<file path="src/rtl/cmp_tally_pkg.sv">
// cmp_tally_pkg: shared constants and types for the comparator tally block.
//   ST_ACCUM / ST_HOLD : FSM state encodings
//   VERD_*             : verdict output codes
//   verdict_f          : verdict from the greater/less tallies
package cmp_tally_pkg;

   // FSM state encodings
   localparam logic ST_ACCUM = 1'b0;
   localparam logic ST_HOLD  = 1'b1;

   typedef enum logic {
      S_ACCUM = ST_ACCUM,
      S_HOLD  = ST_HOLD
   } state_t;

   // Verdict codes presented on the verdict output
   localparam logic [1:0] VERD_EQ = 2'b00;
   localparam logic [1:0] VERD_GT = 2'b01;
   localparam logic [1:0] VERD_LT = 2'b10;

   // Verdict depends only on gt vs lt; ties (including 0/0) report EQ
   function automatic logic [1:0] verdict_f(input logic [31:0] gt, input logic [31:0] lt);
      logic [1:0] v;
      v = VERD_EQ;
      if (gt > lt) begin
         v = VERD_GT;
      end else if (lt > gt) begin
         v = VERD_LT;
      end
      return v;
   endfunction

endpackage

</file>
<file path="src/rtl/cmp_tally_class.sv">
// cmp_tally_class: combinational decode of one comparator result into
// exactly one increment enable.
// Optional feature macro: CMP_TALLY_ONEHOT_CHECK_EN
//   defined   : only one-hot {X,Y,Z} counts as gt/eq/lt, anything else is an error
//   undefined : priority X > Y > Z, all-zero counts as eq, no error output
// Ports:
//   i_x, i_y, i_z   comparator A>B, A==B, A<B
//   o_inc_gt_c      increment greater tally
//   o_inc_eq_c      increment equal tally
//   o_inc_lt_c      increment less tally
//   o_inc_err_c     increment error tally (always 0 without the check)
module cmp_tally_class
   import cmp_tally_pkg::*;
(
   input  logic i_x,
   input  logic i_y,
   input  logic i_z,
   output logic o_inc_gt_c,
   output logic o_inc_eq_c,
   output logic o_inc_lt_c,
   output logic o_inc_err_c
);

`ifdef CMP_TALLY_ONEHOT_CHECK_EN
   // Strict one-hot decode; every other pattern is flagged
   always_comb begin
      o_inc_gt_c  = 1'b0;
      o_inc_eq_c  = 1'b0;
      o_inc_lt_c  = 1'b0;
      o_inc_err_c = 1'b0;
      case ({i_x, i_y, i_z})
         3'b100:  o_inc_gt_c  = 1'b1;
         3'b010:  o_inc_eq_c  = 1'b1;
         3'b001:  o_inc_lt_c  = 1'b1;
         default: o_inc_err_c = 1'b1;
      endcase
   end
`else
   // Priority decode; an all-zero sample falls through to eq
   always_comb begin
      o_inc_gt_c  = i_x;
      o_inc_eq_c  = !i_x && (i_y || !i_z);
      o_inc_lt_c  = !i_x && !i_y && i_z;
      o_inc_err_c = 1'b0;
   end
`endif

endmodule

</file>
<file path="src/rtl/cmp_tally.sv">
// cmp_tally: tallies comparator results (gt/eq/lt) over windows of WIN_LEN
// accepted samples and presents each window's counts plus a verdict through
// a valid/ready handshake, stalling the comparator while a result is pending.
// Optional feature macro: CMP_TALLY_ONEHOT_CHECK_EN (see cmp_tally_class).
// Parameters:
//   WIN_LEN   samples per window, 1 .. 2**CNT_W-1
//   CNT_W     width of each tally output
// Ports:
//   clk, rst          clock, synchronous active-high reset
//   in_valid/in_ready sample handshake; accept when both high at the edge
//   X, Y, Z           comparator A>B, A==B, A<B
//   res_valid/res_ready result handshake
//   gt_cnt, eq_cnt, lt_cnt, err_cnt  completed-window tallies
//   verdict           2'b01 GT, 2'b10 LT, 2'b00 EQ
module cmp_tally
   import cmp_tally_pkg::*;
#(
   parameter int unsigned WIN_LEN = 16,
   parameter int unsigned CNT_W   = 8
) (
   input  logic             clk,
   input  logic             rst,
   input  logic             in_valid,
   output logic             in_ready,
   input  logic             X,
   input  logic             Y,
   input  logic             Z,
   output logic             res_valid,
   input  logic             res_ready,
   output logic [CNT_W-1:0] gt_cnt,
   output logic [CNT_W-1:0] eq_cnt,
   output logic [CNT_W-1:0] lt_cnt,
   output logic [CNT_W-1:0] err_cnt,
   output logic [1:0]       verdict
);

   localparam int unsigned SMP_W = $clog2(WIN_LEN + 1);

   state_t           r_state;
   state_t           w_state_nxt;
   logic             r_in_ready;
   logic             r_res_valid;
   logic             w_in_ready_nxt;
   logic             w_res_valid_nxt;

   logic [SMP_W-1:0] r_smp_cnt;
   logic [CNT_W-1:0] r_gt;
   logic [CNT_W-1:0] r_eq;
   logic [CNT_W-1:0] r_lt;
   logic [CNT_W-1:0] r_err;

   logic [CNT_W-1:0] r_gt_out;
   logic [CNT_W-1:0] r_eq_out;
   logic [CNT_W-1:0] r_lt_out;
   logic [CNT_W-1:0] r_err_out;
   logic [1:0]       r_verdict;

   logic             w_inc_gt;
   logic             w_inc_eq;
   logic             w_inc_lt;
   logic             w_inc_err;
   logic             w_accept;
   logic             w_last;
   logic             w_latch;
   logic [CNT_W-1:0] w_gt_nxt;
   logic [CNT_W-1:0] w_eq_nxt;
   logic [CNT_W-1:0] w_lt_nxt;
   logic [CNT_W-1:0] w_err_nxt;

   // Sample classification
   cmp_tally_class u_class (
      .i_x         (X),
      .i_y         (Y),
      .i_z         (Z),
      .o_inc_gt_c  (w_inc_gt),
      .o_inc_eq_c  (w_inc_eq),
      .o_inc_lt_c  (w_inc_lt),
      .o_inc_err_c (w_inc_err)
   );

   // in_ready is registered and only high in ACCUM, so it gates acceptance
   assign w_accept = in_valid && r_in_ready;
   assign w_last   = w_accept && (r_smp_cnt == SMP_W'(WIN_LEN - 1));

   // Tallies including the current sample; used both to accumulate and latch
   assign w_gt_nxt  = r_gt  + CNT_W'(w_accept && w_inc_gt);
   assign w_eq_nxt  = r_eq  + CNT_W'(w_accept && w_inc_eq);
   assign w_lt_nxt  = r_lt  + CNT_W'(w_accept && w_inc_lt);
   assign w_err_nxt = r_err + CNT_W'(w_accept && w_inc_err);

   // FSM state register plus the registered handshake outputs
   always_ff @(posedge clk) begin
      if (rst) begin
         r_state     <= S_ACCUM;
         r_in_ready  <= 1'b0;
         r_res_valid <= 1'b0;
      end else begin
         r_state     <= w_state_nxt;
         r_in_ready  <= w_in_ready_nxt;
         r_res_valid <= w_res_valid_nxt;
      end
   end

   // Next state and next handshake outputs
   always_comb begin
      w_state_nxt     = r_state;
      w_latch         = 1'b0;
      w_in_ready_nxt  = 1'b0;
      w_res_valid_nxt = 1'b0;
      case (r_state)
         S_ACCUM: begin
            if (w_last) begin
               w_state_nxt = S_HOLD;
               w_latch     = 1'b1;
            end
         end
         S_HOLD: begin
            if (res_ready) begin
               w_state_nxt = S_ACCUM;
            end
         end
         default: w_state_nxt = S_ACCUM;
      endcase
      w_in_ready_nxt  = (w_state_nxt == S_ACCUM);
      w_res_valid_nxt = (w_state_nxt == S_HOLD);
   end

   // Working tallies and sample counter; cleared when a window completes
   always_ff @(posedge clk) begin
      if (rst) begin
         r_smp_cnt <= '0;
         r_gt      <= '0;
         r_eq      <= '0;
         r_lt      <= '0;
         r_err     <= '0;
      end else if (w_latch) begin
         r_smp_cnt <= '0;
         r_gt      <= '0;
         r_eq      <= '0;
         r_lt      <= '0;
         r_err     <= '0;
      end else if (w_accept) begin
         r_smp_cnt <= r_smp_cnt + SMP_W'(1);
         r_gt      <= w_gt_nxt;
         r_eq      <= w_eq_nxt;
         r_lt      <= w_lt_nxt;
         r_err     <= w_err_nxt;
      end
   end

   // Result registers; loaded only at window completion, held through HOLD
   always_ff @(posedge clk) begin
      if (rst) begin
         r_gt_out  <= '0;
         r_eq_out  <= '0;
         r_lt_out  <= '0;
         r_err_out <= '0;
         r_verdict <= VERD_EQ;
      end else if (w_latch) begin
         r_gt_out  <= w_gt_nxt;
         r_eq_out  <= w_eq_nxt;
         r_lt_out  <= w_lt_nxt;
         r_err_out <= w_err_nxt;
         r_verdict <= verdict_f(32'(w_gt_nxt), 32'(w_lt_nxt));
      end
   end

   assign in_ready  = r_in_ready;
   assign res_valid = r_res_valid;
   assign gt_cnt    = r_gt_out;
   assign eq_cnt    = r_eq_out;
   assign lt_cnt    = r_lt_out;
   assign err_cnt   = r_err_out;
   assign verdict   = r_verdict;

endmodule
</file>
<file path="config.mk">
export PLATFORM = ihp-sg13g2
export DESIGN_NAME = cmp_tally
export DESIGN_NICKNAME = d
export VERILOG_FILES = /design/src/rtl/cmp_tally_pkg.sv /design/src/rtl/cmp_tally_class.sv /design/src/rtl/cmp_tally.sv
export SDC_FILE = /design/constraint.sdc
export NUM_CORES = 1
export LEC_CHECK = 0
export BUFFER_PORTS_ARGS = -buffer_cell sg13g2_buf_4
export CAP_MARGIN = 20
export CELL_PAD_IN_SITES_DETAIL_PLACEMENT = 0
export CELL_PAD_IN_SITES_GLOBAL_PLACEMENT = 1
export CORE_MARGIN = 17
export CORE_UTILIZATION = 30
export CTS_CLUSTER_SIZE = 7
export DETAILED_ROUTE_END_ITERATION = 8
export PLACE_DENSITY = 0.59
export SKIP_LAST_GASP = 1
export SYNTH_ARGS = -nofsm -noshare
export SYNTH_HDL_FRONTEND = slang
export SYNTH_SLANG_ARGS = --single-unit
</file>
<file path="constraint.sdc">
create_clock -name clk -period 2.26 [get_ports clk]
set_input_delay 0.226 -clock clk [delete_from_list [all_inputs] [get_ports clk]]
set_output_delay 0.226 -clock clk [all_outputs]
set_load 0.02 [all_outputs]
</file>
<file path="ihp-sg13g2_excerpts/config.mk">
# Excerpt of ihp-sg13g2/config.mk
# A value set with ?= is a default, which the design's own settings replace.
export DONT_USE_CELLS += \
sg13g2_lgcp_1 \
sg13g2_sighold \
sg13g2_slgcp_1 \
sg13g2_dfrbp_2
export MIN_ROUTING_LAYER    ?= Metal2
export MAX_ROUTING_LAYER    ?= Metal5
</file>
<file path="ihp-sg13g2_excerpts/tech.lef">
# Excerpt of ihp-sg13g2/lef/sg13g2_tech.lef
LAYER Metal2
  TYPE ROUTING ;
  DIRECTION VERTICAL ;
  PITCH 0.48 ;
  WIDTH 0.20 ;
END Metal2
LAYER Metal3
  TYPE ROUTING ;
  DIRECTION HORIZONTAL ;
  PITCH 0.42 ;
  WIDTH 0.20 ;
END Metal3
LAYER Metal4
  TYPE ROUTING ;
  DIRECTION VERTICAL ;
  PITCH 0.48 ;
  WIDTH 0.20 ;
END Metal4
LAYER Metal5
  TYPE ROUTING ;
  DIRECTION HORIZONTAL ;
  PITCH 0.42 ;
  WIDTH 0.20 ;
END Metal5
# Excerpt of ihp-sg13g2/lef/sg13g2_stdcell.lef
SITE CoreSite
  CLASS CORE ;
  SIZE 0.48 BY 3.78 ;
END CoreSite
</file>
<file path="ihp-sg13g2_excerpts/setRC.tcl">
# Excerpt of ihp-sg13g2/setRC.tcl
# Resistance in kohm and capacitance in pF, per um of wire. Final timing uses extracted values instead.
set_layer_rc -layer Metal2 -resistance 2.53519E-03 -capacitance 1.69121E-04
set_layer_rc -layer Metal3 -resistance 1.54329E-03 -capacitance 1.82832E-04
set_layer_rc -layer Metal4 -resistance 6.31424E-04 -capacitance 1.66454E-04
set_layer_rc -layer Metal5 -resistance 6.84051E-04 -capacitance 8.57431E-05
set_wire_rc -signal -resistance 2.07259E-03 -capacitance 1.73072E-04
set_wire_rc -clock -resistance 2.48603E-03 -capacitance 1.44812E-04
</file>
<file path="ihp-sg13g2_excerpts/cells.lib">
/* Excerpt of the cell library that the flow read, with its values unchanged. It holds, for a
   selection of cell families, the type with the most total area after synthesis of the first run.
   It also covers part of the worst setup path after synthesis of the first run. Some of that path's
   arcs have their delay table, with only the index points near the path's slews and loads. Where
   several tables fit an arc's edges, the slowest sets its delay; tables that set no delay on this
   path are left out. Further tables are examples, with their first few index points only. Other
   cells, attributes and tables are omitted. */
/* ihp-sg13g2/lib/sg13g2_stdcell_typ_1p20V_25C.lib */
library (sg13g2_stdcell_typ_1p20V_25C) {
  delay_model : table_lookup;
  capacitive_load_unit (1,pf);
  leakage_power_unit : "1pW";
  time_unit : "1ns";
  voltage_unit : "1V";
  input_threshold_pct_fall : 50;
  input_threshold_pct_rise : 50;
  nom_temperature : 25;
  nom_voltage : 1.2;
  output_threshold_pct_fall : 50;
  output_threshold_pct_rise : 50;
  slew_lower_threshold_pct_fall : 20;
  slew_lower_threshold_pct_rise : 20;
  slew_upper_threshold_pct_fall : 80;
  slew_upper_threshold_pct_rise : 80;
  operating_conditions (sg13g2_stdcell_typ_1p20V_25C) {
    process : 1;
    temperature : 25;
    voltage : 1.2;
  }
  power_lut_template (POWER_7x7ds1) {
    variable_1 : input_transition_time;
    variable_2 : total_output_net_capacitance;
  }
  lu_table_template (TIMING_DELAY_7x7ds1) {
    variable_1 : input_net_transition;
    variable_2 : total_output_net_capacitance;
  }
  power_lut_template (passive_POWER_7x1ds1) {
    variable_1 : input_transition_time;
  }
  cell (sg13g2_a21o_1) {
    area : 12.7008;
    pin (X) {
      direction : "output";
      function : "((A1*A2)+B1)";
      max_capacitance : 0.3;
      timing () {
        related_pin : "B1";
        timing_sense : positive_unate;
        timing_type : combinational;
        when : "(A1 * !A2)";
        cell_fall (TIMING_DELAY_7x7ds1) {
          index_1 ("0.0186, 0.0966, 0.174");
          index_2 ("0.001, 0.0234, 0.039");
          values ( \
            "0.0901402, 0.154753, 0.190701", \
            "0.12255, 0.187535, 0.223801", \
            "0.146158, 0.212662, 0.249121" \
          );
        }
      }
    }
    pin (A1) {
      direction : "input";
      capacitance : 0.00271758;
    }
    pin (A2) {
      direction : "input";
      capacitance : 0.00280734;
    }
    pin (B1) {
      direction : "input";
      capacitance : 0.00263163;
    }
  }
  cell (sg13g2_a21oi_1) {
    area : 9.072;
    cell_leakage_power : 114.477;
    pin (Y) {
      direction : "output";
      function : "!((A1*A2)+B1)";
      max_capacitance : 0.3;
    }
    pin (A1) {
      direction : "input";
      capacitance : 0.00301392;
    }
    pin (A2) {
      direction : "input";
      capacitance : 0.00304949;
    }
    pin (B1) {
      direction : "input";
      capacitance : 0.00287829;
    }
  }
  cell (sg13g2_and4_1) {
    area : 14.5152;
    pin (X) {
      direction : "output";
      function : "(A*B*C*D)";
      max_capacitance : 0.3;
      timing () {
        related_pin : "D";
        timing_sense : positive_unate;
        timing_type : combinational;
        cell_rise (TIMING_DELAY_7x7ds1) {
          index_1 ("0.174, 0.3294");
          index_2 ("0.001, 0.0234, 0.039");
          values ( \
            "0.188147, 0.272422, 0.317811", \
            "0.219707, 0.306693, 0.352879" \
          );
        }
      }
    }
    pin (A) {
      direction : "input";
      capacitance : 0.00236977;
    }
    pin (B) {
      direction : "input";
      capacitance : 0.00249579;
    }
    pin (C) {
      direction : "input";
      capacitance : 0.00249119;
    }
    pin (D) {
      direction : "input";
      capacitance : 0.00249915;
    }
  }
  cell (sg13g2_dfrbpq_1) {
    area : 48.9888;
    cell_leakage_power : 510.516;
    pin (Q) {
      direction : "output";
      function : "IQ";
      max_capacitance : 0.3;
      timing () {
        related_pin : "CLK";
        timing_sense : non_unate;
        timing_type : rising_edge;
        cell_rise (TIMING_DELAY_7x7ds1) {
          index_1 ("0.0186, 0.0966");
          index_2 ("0.001, 0.0234, 0.039");
          values ( \
            "0.156312, 0.221556, 0.264872", \
            "0.193883, 0.259702, 0.303134" \
          );
        }
      }
    }
    pin (CLK) {
      direction : "input";
      capacitance : 0.00276968;
      internal_power () {
        rise_power (passive_POWER_7x1ds1) {
          index_1 ("0.0186, 0.0966, 0.174");
          values ( \
            "0.0110468, 0.0106605, 0.0106869" \
          );
        }
      }
    }
    pin (D) {
      direction : "input";
      capacitance : 0.00141962;
    }
    pin (RESET_B) {
      direction : "input";
      capacitance : 0.00508666;
    }
    ff (IQ,IQN) {
      clear : "RESET_B'";
      clocked_on : "CLK";
      next_state : "D";
    }
  }
  cell (sg13g2_nand4_1) {
    area : 10.8864;
    pin (Y) {
      direction : "output";
      function : "!(A*B*C*D)";
      max_capacitance : 0.3;
      timing () {
        related_pin : "B";
        timing_sense : negative_unate;
        timing_type : combinational;
        cell_fall (TIMING_DELAY_7x7ds1) {
          index_1 ("0.0966, 0.174");
          index_2 ("0.001, 0.0234, 0.039");
          values ( \
            "0.0971045, 0.281225, 0.404159", \
            "0.115536, 0.311595, 0.435433" \
          );
        }
      }
    }
    pin (A) {
      direction : "input";
      capacitance : 0.00287103;
    }
    pin (B) {
      direction : "input";
      capacitance : 0.00301034;
    }
    pin (C) {
      direction : "input";
      capacitance : 0.00302907;
    }
    pin (D) {
      direction : "input";
      capacitance : 0.00299934;
    }
  }
  cell (sg13g2_nor2_1) {
    area : 7.2576;
    cell_leakage_power : 82.9235;
    pin (Y) {
      direction : "output";
      function : "!(A+B)";
      max_capacitance : 0.3;
      internal_power () {
        related_pin : "B";
        rise_power (POWER_7x7ds1) {
          index_1 ("0.0186, 0.0966");
          index_2 ("0.001, 0.0234");
          values ( \
            "0.00214703, 0.00254861", \
            "0.00206685, 0.00230515" \
          );
        }
      }
    }
    pin (A) {
      direction : "input";
      capacitance : 0.00304068;
    }
    pin (B) {
      direction : "input";
      capacitance : 0.00291906;
    }
  }
  cell (sg13g2_xnor2_1) {
    area : 14.5152;
    cell_leakage_power : 194.767;
    pin (Y) {
      direction : "output";
      function : "!(A^B)";
      max_capacitance : 0.3;
    }
    pin (A) {
      direction : "input";
      capacitance : 0.00562179;
    }
    pin (B) {
      direction : "input";
      capacitance : 0.00508831;
    }
  }
}
</file>
# Yosys cells after proc, flatten, opt, wreduce, memory -nomap -nowiden
# Cells that the tools add are included.
dict set report op_classes {
  n_eq_ne 1
  addsub 4
  mux 6
  reduce_logical 13
  bitwise_logic 2
  magnitude_cmp 2
}
# cell count
set ops {}
lappend ops {{$add A8 B1 Y8} 3}
lappend ops {{$gt A8 B8 Y1} 2}
lappend ops {{$logic_and A1 B1 Y1} 8}
lappend ops {{$add A5 B1 Y5 const B} 1}
lappend ops {{$eq A5 B4 Y1 const B} 1}
lappend ops {{$mux W2} 2}
lappend ops {{$logic_not A1 Y1} 3}
lappend ops {{$mux W1} 3}
lappend ops {{$not A1 Y1} 2}
lappend ops {{$pmux W1 S2} 1}
lappend ops {{$reduce_or A2 Y1} 1}
lappend ops {{$logic_or A1 B1 Y1} 1}
dict set report totals {
  inputBits 7
  out_inout_bits 36
  ff_bits 57
  wordCells 38
}

# Longest topological paths before layout
# Gate-level depths: netlist of the first run.
dict set report depth {
  depth_word 8
  ltp_mapped 9
}

# Hierarchy
# From an unflattened synthesis of the first run, not the netlist that was laid out.
dict set report hier_totals {
  cells_unflattened 414
  hier_area_um2 6845.6
}
# module area_each_um2 cells_each n_inst
set modules_own_cells {}
lappend modules_own_cells {cmp_tally 6785.7 407 1}
lappend modules_own_cells {cmp_tally_class 59.9 7 1}

# Worst setup path before layout of the first run
# No wires, ideal clock.
dict set report synth_timing {
  kind {register to register}
  startpoint {register r_in_ready, in the netlist in_ready}
  endpoint {register r_verdict[1], in the netlist verdict[1]}
  path_stages_with_launch 10
  setup_ps 126
  arrival_ps 1528
  slack_ps 606
  cell_sequence {dfrbpq_1 nand2_2 nor4_2 and4_1 buf_8 a21oi_1 a221oi_1 nand4_1 a21o_1 o21ai_1}
}
dict set report synth_via {
  elab_chain_cells 6
  word_cells_on_any_way 12
}
# item line
set synth_lines {}
lappend synth_lines {{from (decl)} cmp_tally.sv:41} ;# logic r_in_ready;
lappend synth_lines {{from (signal assigned)} cmp_tally.sv:99} ;# r_in_ready <= w_in_ready_nxt;
lappend synth_lines {{$logic_and A1 B1 Y1 (*)} cmp_tally.sv:82} ;# assign w_accept = in_valid && r_in_ready;
lappend synth_lines {{$logic_and A1 B1 Y1 (on tied branches)} {cmp_tally.sv:88, cmp_tally.sv:86}}
lappend synth_lines {{$add A8 B1 Y8 (on tied branches)} {cmp_tally.sv:88, cmp_tally.sv:86}}
lappend synth_lines {{$gt A8 B8 Y1} cmp_tally_pkg.sv:27} ;# end else if (lt > gt) begin
lappend synth_lines {{$mux W2} cmp_tally_pkg.sv:27}
lappend synth_lines {{$mux W2} cmp_tally_pkg.sv:25} ;# if (gt > lt) begin
lappend synth_lines {{to (signal assigned)} cmp_tally.sv:164} ;# r_verdict <= verdict_f(32'(w_gt_nxt), 32'(w_lt_nxt));
lappend synth_lines {{to (decl)} cmp_tally.sv:56} ;# logic [1:0] r_verdict;
# Every way passes the cells marked *; elsewhere a longest branch is shown, timed or not.
# A chain may end at the register's enable or synchronous reset.

# Worst setup path in the final report of the first run
# Same ends and word-level chain as after synthesis.

# Cells and area after synthesis of the first run, for the excerpt's cell types
# cell_type count area_um2
set synth_cell_usage {}
lappend synth_cell_usage {dfrbpq_1 57 2792.4}
lappend synth_cell_usage {nor2_1 88 638.7}
lappend synth_cell_usage {xnor2_1 31 450.0}
lappend synth_cell_usage {a21oi_1 34 308.4}
lappend synth_cell_usage {nand4_1 11 119.8}
lappend synth_cell_usage {a21o_1 5 63.5}
lappend synth_cell_usage {and4_1 3 43.5}
lappend synth_cell_usage {{types not in the excerpt (29)} 138 1366.2}
lappend synth_cell_usage {{all cells} 367 5782.5}

# Slew, load and delay along the worst setup path after synthesis of the first run
# No wires, ideal clock.
dict set report synth_path_start {
  kind {register to register}
  launch_clk_at_ns 0.0000
}
# cell_type arc edges in_slew_ns output_load_pF arc_delay_ns
set synth_path_arcs {}
lappend synth_path_arcs {dfrbpq_1 {CLK -> Q} {rise -> rise} 0.0000 0.0379 0.2527}
lappend synth_path_arcs {nand2_2 {B -> Y} {rise -> fall} 0.1612 0.0298 0.1490}
lappend synth_path_arcs {nor4_2 {A -> Y} {fall -> rise} 0.1115 0.0243 0.2802}
lappend synth_path_arcs {and4_1 {D -> X} {rise -> rise} 0.2621 0.0087 0.2356}
lappend synth_path_arcs {buf_8 {A -> X} {rise -> rise} 0.0630 0.0206 0.0851}
lappend synth_path_arcs {a21oi_1 {A1 -> Y} {rise -> fall} 0.0258 0.0030 0.0506}
lappend synth_path_arcs {a221oi_1 {A2 -> Y} {fall -> rise} 0.0662 0.0031 0.1560}
lappend synth_path_arcs {nand4_1 {B -> Y} {rise -> fall} 0.1102 0.0026 0.1134}
lappend synth_path_arcs {a21o_1 {B1 -> X} {fall -> fall} 0.0783 0.0058 0.1289}
lappend synth_path_arcs {o21ai_1 {A1 -> Y} {fall -> rise} 0.0364 0.0014 0.0762}
dict set report synth_capture {
  arrival_ns 1.5276
  t_required_ns 2.1337
  slack_ns 0.6061
}

==> results_tabular.tex, run 1 <==
\begin{tabular}{lr}
\hline
Metric & Value \\
\hline
\multicolumn{2}{l}{\textbf{Status}} \\
Outcome & complete, but fails checks \\
Failing checks & fanout limit \\
\multicolumn{2}{l}{\textbf{Logic synthesis}} \\
Area fraction of the dominant cell type after synthesis & 0.483 \\
Post-synthesis xor/xnor area fraction & 0.100 \\
Portion of netlist area occupied by mux cells & 0.0160 \\
Mean instance size in the synthesized netlist & 15.8 µm² \\
Distinct cell type count after synthesis & 36 \\
\#FFs+latches synth & 57 \\
Compound-gate portion of the synthesized area & 0.0919 \\
Main combinational cell family by area after synthesis & simple AND/OR/NAND/NOR gates \\
Sequential cell area fraction in the yosys report & 0.483 \\
Mapped Area & 5780 µm² \\
Most area-consuming cells after synthesis & sg13g2\_dfrbpq\_1 (48\%), sg13g2\_nor2\_1 (11\%), sg13g2\_xnor2\_1 (7.8\%) \\
Number of instances in the synthesized netlist & 367 \\
Count of warnings emitted by yosys & 1 \\
Largest area contributor in the synthesized netlist & sg13g2\_dfrbpq\_1 \\
Simple-Gate Fraction of Synth Area & 0.250 \\
\multicolumn{2}{l}{\textbf{Worst setup path}} \\
Slowest stage cell on the critical path & sg13g2\_nor4\_2 \\
Series of cell instances along the critical path & nand2\_2 > nor4\_2 > and4\_1 > xnor2\_1 > xor2\_1 > nor4\_1 > a21o\_1 > o21ai\_1 \\
Worst reg2reg path depth & 8 \\
Kind of end point of the critical path & flip-flop \\
Required time reported for the critical path endpoint & 2480 ps \\
Worst flop-to-flop path endpoint & verdict[1] \\
Worst Path Max Fanout & 7 \\
Nature of the critical path startpoint & flip-flop \\
Largest incremental delay on the critical path & 330 ps \\
Crit Reg-Reg Startpoint & in\_ready \\
Worst Setup Path Type & reg2reg \\
Slack of the worst reg-to-reg path & 450 ps \\
Arrival time of the worst setup path & 2030 ps \\
\multicolumn{2}{l}{\textbf{Global routing}} \\
First-pass GRT wire length & 17500 µm \\
Number of global-route vias before repair & 2745 \\
GRT Util Overall & 0.0518 \\
Pin count of the biggest net entering global routing & 17 \\
Congestion Overflow GR & 0 \\
Number of antenna violations at the first check in global routing & 0 \\
\multicolumn{2}{l}{\textbf{STA}} \\
Final clock period utilization by the worst path & 0.802 \\
Actual slew at the worst max-slew pin & 339 ps \\
Aggregate negative setup slack & 0 ps \\
Number of failing hold endpoints at the final stage & 0 \\
Slew Limit Fails & 0 \\
Relative slew slack & 0.865 \\
Pins over their fanout limit & 1 \\
Time the worst path needs with I/O delays and setup & 1810 ps \\
Setup repair after global routing missed its margin & false \\
Fmax & 552 MHz \\
Final critical-path setup slack & 449 ps \\
Final setup vio count & 0 \\
Clock tree skew after final layout & 5.88 ps \\
Worst hold slack & 52.1 ps \\
\multicolumn{2}{l}{\textbf{Layout}} \\
Synth-to-Final Area Change & 22.5\% \\
Final Net Count & 487 \\
Fraction of final layout cells with drive strength greater than 1 & 0.122 \\
Filler Cells Inserted & 1254 \\
Final core area utilization & 0.376 \\
N\_diodes & 0 \\
\multicolumn{2}{l}{\textbf{Detailed routing}} \\
Post-Route WL & 10900 µm \\
Antenna Violating Nets Remaining & 0 \\
Drt drc & 0 \\
Via count of the routed design & 2567 \\
Starting DRC count in detailed routing & 98 \\
Detailed-router iteration count before antenna repair & 4 \\
Detail-routed net length per standard cell & 22.5 µm \\
Ratio of routed vias to standard cells & 5.29 \\
\multicolumn{2}{l}{\textbf{Die}} \\
Core Region & 18800 µm² \\
Boundary pin count & 43 \\
Area of the die & 29900 µm² \\
Rows & 36 \\
Chip Height & 173 µm \\
Number of tapcells & 0 \\
Initial core utilization & 0.307 \\
Width of the die & 173 µm \\
\multicolumn{2}{l}{\textbf{Clock network}} \\
TritonCTS clock tree & built \\
Clk sink count & 57 \\
CTS clk-pin slew, worst paths & 30 ps \\
Count of cells resized by post-cts repair & 0 \\
Root buf cell & sg13g2\_buf\_4 \\
Longest Clk Path Bufs & 2 \\
CTS Buf Count & 17 \\
Later-pin clock latency in the skew report & 330 ps \\
Post-CTS Setup Repair Bufs & 0 \\
CTS Hold Buffers Added & 0 \\
Clock H-tree levels & 4 \\
\multicolumn{2}{l}{\textbf{Hold path}} \\
Worst hold path startpoint & rst \\
Hold Path Class & in2reg \\
Min-Delay Endpoint & lt\_cnt[7] \\
Number of cells on the worst hold path & 2 \\
\multicolumn{2}{l}{\textbf{Power}} \\
Leak pwr & 754 nW \\
PwrDens & 325 nW/µm² \\
IR drop worst, VDD & 1.86 mV \\
Total power consumption of the routed design & 0.00230 W \\
\multicolumn{2}{l}{\textbf{Place}} \\
GPL Wtd Cong & 0.470 \\
Port-buffer cells & 34 \\
Placed wire-length estimate & 8660 µm \\
Post-Place Worst Slack & 343 ps \\
\multicolumn{2}{l}{\textbf{Run}} \\
Number of violations of the max-capacitance limit & 0 \\
\hline
\end{tabular}
## worst max-delay path by stage
stage	from	end	cells after the start
2_1_floorplan	in_ready	verdict[1]	9
3_3_place_gp	Y	verdict[1]	9
3_5_place_dp	Y	verdict[1]	9
4_1_cts	in_ready	verdict[1]	8
5_1_grt	r_lt[1]	verdict[1]	8
6_report	in_ready	verdict[1]	8
## Yosys cell counts
master / n
sg13g2_nor2_1: 88
sg13g2_dfrbpq_1: 57
sg13g2_a21oi_1: 34
sg13g2_xnor2_1: 31
sg13g2_buf_1: 20
sg13g2_nand2_1: 18
sg13g2_inv_1: 12
sg13g2_nand4_1: 11
sg13g2_o21ai_1: 10
sg13g2_and2_1: 9
sg13g2_xor2_1: 9
sg13g2_nor3_1: 8
sg13g2_nor4_1: 7
sg13g2_nand2b_1: 6
sg13g2_a21o_1: 5
sg13g2_nand3_1: 5
sg13g2_a221oi_1: 4
sg13g2_mux2_1: 4
sg13g2_and4_1: 3
sg13g2_buf_4: 3
sg13g2_nand2_2: 3
sg13g2_nor2b_1: 3
sg13g2_buf_8: 2
sg13g2_nand3b_1: 2
sg13g2_or3_1: 2
sg13g2_a22oi_1: 1
sg13g2_and3_1: 1
sg13g2_buf_2: 1
sg13g2_dlygate4sd2_1: 1
sg13g2_mux2_2: 1
sg13g2_nand2b_2: 1
sg13g2_nor4_2: 1
sg13g2_or2_1: 1
sg13g2_or4_1: 1
sg13g2_tiehi: 1
sg13g2_tielo: 1
## cell families after synthesis
family	after synthesis
AO/OA/AOI/OAI	54
XOR/XNOR	40
buffers and inverters	39
flip-flops	57
multiplexers	5
other	2
AND/OR/NAND/NOR	170
## sequential cells by signal, indices dropped and copies added, names as in the netlist
name,flops
r_lt,8
r_gt,8
lt_cnt,8
res_valid,1
r_eq,8
gt_cnt,8
eq_cnt,8
verdict,2
r_smp_cnt,5
in_ready,1
## critical path: cells and delay by family, from the launching register on
kind / cells / cell delay [ps]
xor gates and xnor gates: 2 / 310
DFF: 1 / 260
AOI/OAI and AO/OA: 2 / 210
and+or+nand+nor: 4 / 930
## routing by layer
| layer | GRT usage | routed length (µm) |
|---|---|---|
| Metal5 | 0 | 0 |
| Metal3 | 0.0845 | 4900 |
| Metal4 | 0.00165 | 190 |
| Metal2 | 0.126 | 5840 |
## through the flow
step,instance area [µm²],instances
after global routing,7080,485
after floorplan,6240,430
after CTS,7080,485
after global placement,6650,461
final,7080,485
after detailed placement,6650,461
## cells in the final DEF, fill, tap and decap left out, types with 7 or more instances in the layout
master and instances:
sg13g2_a21oi_1 34, sg13g2_and2_1 9, sg13g2_buf_1 22, sg13g2_buf_4 35, sg13g2_buf_8 16, sg13g2_dfrbpq_1 57
sg13g2_inv_1 19, sg13g2_nand2_1 18, sg13g2_nand4_1 11, sg13g2_nor2_1 88, sg13g2_nor3_1 8, sg13g2_nor4_1 7
sg13g2_o21ai_1 10, sg13g2_tiehi 57, sg13g2_tielo 8, sg13g2_xnor2_1 31, sg13g2_xor2_1 9
## power breakdown
part / total (W) / switching (W) / internal [W]
registers: 0.00138 / 0.00000422 / 0.00137
logic: 0.0000725 / 0.0000490 / 0.0000235
clock network: 0.000856 / 0.000313 / 0.000542
## layout make-up
cell class | instances | area [µm²] | share of cell area
Sequential cell | 57 | 2790 | 0.394
Multi-Input combinational cell | 269 | 2650 | 0.374
Timing Repair Buffer | 58 | 671 | 0.0948
Tie cell | 65 | 472 | 0.0666
Clock buffer | 17 | 392 | 0.0553
Inverter | 12 | 65.3 | 0.00922
Clock inverter | 7 | 38.1 | 0.00538
(Power assumes the default switching activity.)
==> run 2, diff against run 1 <==
--- a/config.mk
+++ b/config.mk
@@ -5,6 +5,7 @@
 export SDC_FILE = /design/constraint.sdc
 export NUM_CORES = 1
 export LEC_CHECK = 0
+export ABC_AREA = 1
 export BUFFER_PORTS_ARGS = -buffer_cell sg13g2_buf_4
 export CAP_MARGIN = 20
 export CELL_PAD_IN_SITES_DETAIL_PLACEMENT = 0
@@ -13,7 +14,7 @@
 export CORE_UTILIZATION = 30
 export CTS_CLUSTER_SIZE = 7
 export DETAILED_ROUTE_END_ITERATION = 8
-export PLACE_DENSITY = 0.59
+export PLACE_DENSITY = 0.61
 export SKIP_LAST_GASP = 1
 export SYNTH_ARGS = -nofsm -noshare
 export SYNTH_HDL_FRONTEND = slang
==> constraint.sdc (replaced) <==
create_clock -name clk -period 1.75 [get_ports clk]
set_input_delay 0.175 -clock clk [delete_from_list [all_inputs] [get_ports clk]]
set_output_delay 0.175 -clock clk [all_outputs]
set_load 0.02 [all_outputs]
==> run 2 against run 1 <==
  * The run still ends with fanout limit unresolved
  * Clock skew up 0.82 ps
  * Critical path depth up 7
  * Die area down 12%
  * Sequential share of layout area up 3.5 points
  * Synthesized area down 15%
  * Largest power group unchanged
==> results_tabular.tex, run 2 <==
\begin{tabular}{lr}
\hline
Metric & Value \\
\hline
\multicolumn{2}{l}{\textbf{Status}} \\
Outcome & complete, but fails checks \\
Failing checks & fanout limit \\
\multicolumn{2}{l}{\textbf{Worst setup path}} \\
Crit Reg-Reg Startpoint & in\_ready \\
Slack of the worst reg-to-reg path & 140 ps \\
Nature of the critical path startpoint & flip-flop \\
Worst reg2reg path depth & 15 \\
Worst flop-to-flop path endpoint & verdict[1] \\
Kind of end point of the critical path & flip-flop \\
Series of cell instances along the critical path & nand2\_2 > nor3\_2 > buf\_1 > buf\_2 > a21oi\_1 > nand2b\_1 > nand2\_1 > nor2b\_1 > nand2\_1 > nor3\_1 > nand2\_1 > nor2\_1 > nor2\_1 > nand2\_1 > nand2\_1 \\
Worst Path Max Fanout & 4 \\
Most common cell type on the critical path & sg13g2\_nand2\_1 \\
Largest incremental delay on the critical path & 210 ps \\
Worst Setup Path Type & reg2reg \\
Arrival time of the worst setup path & 1830 ps \\
Slowest stage cell on the critical path & sg13g2\_dfrbpq\_1 \\
Required time reported for the critical path endpoint & 1970 ps \\
\multicolumn{2}{l}{\textbf{Clock network}} \\
CTS Buf Count & 17 \\
Clock H-tree levels & 4 \\
Root buf cell & sg13g2\_buf\_4 \\
Longest Clk Path Bufs & 2 \\
Later-pin clock latency in the skew report & 330 ps \\
CTS clk-pin slew, worst paths & 30 ps \\
TritonCTS clock tree & built \\
Clk sink count & 57 \\
\multicolumn{2}{l}{\textbf{Detailed routing}} \\
Post-Route WL & 8780 µm \\
Antenna Violating Nets Remaining & 0 \\
Starting DRC count in detailed routing & 58 \\
Detail-routed net length per standard cell & 19.5 µm \\
Detailed-router iteration count before antenna repair & 4 \\
Via count of the routed design & 2107 \\
Drt drc & 0 \\
Ratio of routed vias to standard cells & 4.67 \\
\multicolumn{2}{l}{\textbf{STA}} \\
Aggregate negative setup slack & 0 ps \\
Slew Limit Fails & 0 \\
Clock tree skew after final layout & 6.70 ps \\
Relative slew slack & 0.924 \\
Setup repair after global routing missed its margin & true \\
Fmax & 622 MHz \\
Final setup vio count & 0 \\
Number of failing hold endpoints at the final stage & 0 \\
Actual slew at the worst max-slew pin & 190 ps \\
Time the worst path needs with I/O delays and setup & 1610 ps \\
Pins over their fanout limit & 1 \\
Worst hold slack & 68.8 ps \\
Final clock period utilization by the worst path & 0.919 \\
\multicolumn{2}{l}{\textbf{Layout}} \\
Filler Cells Inserted & 1002 \\
Non-filler instance count after layout & 451 \\
Post-layout instance area & 6500 µm² \\
Highest-count cells in the layout ignoring fill and taps & sg13g2\_nand2\_1 (63), sg13g2\_dfrbpq\_1 (57), sg13g2\_tiehi (57) \\
Leading cell type in the layout, fill and taps excluded & sg13g2\_nand2\_1 \\
Fraction of final layout cells with drive strength greater than 1 & 0.182 \\
Synth-to-Final Area Change & 32.0\% \\
Final Net Count & 453 \\
Area of the multi-input gates & 1830 µm² \\
N\_diodes & 0 \\
Flip-flop and latch area & 2790 µm² \\
\multicolumn{2}{l}{\textbf{Hold path}} \\
Hold Path Class & in2reg \\
Number of cells on the worst hold path & 3 \\
Min-Delay Endpoint & res\_valid \\
Worst hold path startpoint & res\_ready \\
\multicolumn{2}{l}{\textbf{Die}} \\
Number of tapcells & 0 \\
Chip Height & 162 µm \\
Area of the die & 26300 µm² \\
Core Region & 15900 µm² \\
Initial core utilization & 0.309 \\
Rows & 33 \\
Width of the die & 162 µm \\
Boundary pin count & 43 \\
\multicolumn{2}{l}{\textbf{Global routing}} \\
GRT Util Overall & 0.0502 \\
Number of global-route vias before repair & 2385 \\
Pin count of the biggest net entering global routing & 17 \\
Congestion Overflow GR & 0 \\
Number of antenna violations at the first check in global routing & 0 \\
First-pass GRT wire length & 14200 µm \\
\multicolumn{2}{l}{\textbf{Logic synthesis}} \\
Count of warnings emitted by yosys & 1 \\
Count leader, synth & sg13g2\_nand2\_1 \\
Number of instances in the synthesized netlist & 315 \\
Area fraction of the dominant cell type after synthesis & 0.567 \\
Largest area contributor in the synthesized netlist & sg13g2\_dfrbpq\_1 \\
Mapped Area & 4930 µm² \\
Sequential cell area fraction in the yosys report & 0.567 \\
\#FFs+latches synth & 57 \\
Mean instance size in the synthesized netlist & 15.6 µm² \\
Main flop type after synthesis & sg13g2\_dfrbpq\_1 \\
Most area-consuming cells after synthesis & sg13g2\_dfrbpq\_1 (57\%), sg13g2\_nand2\_1 (9.6\%), sg13g2\_nor2\_1 (6.2\%) \\
Distinct cell type count after synthesis & 23 \\
List of most frequent post-synthesis cells & sg13g2\_nand2\_1 (65), sg13g2\_dfrbpq\_1 (57), sg13g2\_nor2\_1 (42), sg13g2\_inv\_1 (31), sg13g2\_o21ai\_1 (26) \\
\multicolumn{2}{l}{\textbf{Power}} \\
IR drop worst, VDD & 5.15 mV \\
Internal power contribution & 0.00250 W \\
Combinational group share of total power & 0.028 \\
Leak pwr & 620 nW \\
Switching power as a share of total power & 0.153 \\
P\_sw & 0.000449 W \\
Part of the total power dissipated in the clock network & 0.371 \\
PwrDens & 453 nW/µm² \\
Part of the power in registers & 0.601 \\
\multicolumn{2}{l}{\textbf{Place}} \\
GPL Wtd Cong & 0.475 \\
Area after DPL & 5970 µm² \\
Dpl cells & 419 \\
Port-buffer cells & 34 \\
Placed wire-length estimate & 6900 µm \\
\multicolumn{2}{l}{\textbf{Run}} \\
Number of violations of the max-capacitance limit & 0 \\
\hline
\end{tabular}
[run 2: changes by cell type after synthesis, sizes merged, moves of 10 or more]
cell   change
nand2     +48
nor2      -43
a21oi     -29
xnor2     -22
inv       +21
o21ai     +16
buf       -11
nand3     +10
[run 2: worst max-delay path: cells and delay by family, from the launching register on]
family | cells | cell delay, ps
AO/OA/AOI/OAI | 1 | 60
flip-flops | 1 | 210
AND/OR/NAND/NOR | 12 | 1040
buffers and inverters | 2 | 180
[run 2: worst max path at each step]
stage,from,to,slack [ps]
5_1_grt,in_ready,verdict[1],-50
3_5_place_dp,X,eq_cnt[7],4
3_3_place_gp,X,eq_cnt[7],10
6_report,in_ready,verdict[1],140
2_1_floorplan,in_ready,verdict[1],280
4_1_cts,in_ready,eq_cnt[7],30
[run 2: cell families after synthesis]
logic type,after synthesis,share of synthesized area
simple gates,164,0.273
flops,57,0.567
buf+inv,48,0.0622
compound gates,31,0.0571
xor+xnor,13,0.0383
other cells,2,0.00295
[run 2: through the flow]
step	worst slack [ps]	utilization	power [W]
floorplan	278	-	0.00184
global placement	14.2	0.375	0.00187
detailed placement	3.64	0.375	0.00187
CTS	31.3	0.403	0.00298
global route	-53.4	0.408	0.00306
finish	141	0.408	0.00295
[run 2: area by class of cell]
class | count | area share
Clock buffer | 17 | 0.0603
Clock inverter | 7 | 0.00586
Inverter | 33 | 0.0287
Multi-Input combinational cell | 208 | 0.282
Sequential cell | 57 | 0.429
Tie cell | 65 | 0.0725
Timing Repair Buffer | 64 | 0.121
[run 2: metal layers]
layer	vias up	share of wire	routed length [µm]	global-route usage
Metal2	864	0.51	4470	0.111
Metal4	0	0.0076	67	0
Metal3	11	0.48	4240	0.0917
Metal1	1232	-	-	-
Metal5	-	0	0	0
[run 2: power by group through the flow]
stage               Sequential [W]  Clock, W  Combinational (W)
CTS                        0.00177   0.00113          0.0000812
detailed placement         0.00179         0          0.0000795
global route               0.00177   0.00120          0.0000957
global placement           0.00179         0          0.0000799
floorplan                  0.00179         0          0.0000534
finish                     0.00177   0.00109          0.0000829
[run 2: what timing repair did]
| action | in CTS | in global routing |
|---|---|---|
| setup buffers | 0 | 7 |
| resized for setup | 0 | 9 |
| setup endpoints to repair | 0 | 21 |
| hold endpoints to repair | 1 | 0 |
| hold buffers | 1 | 0 |
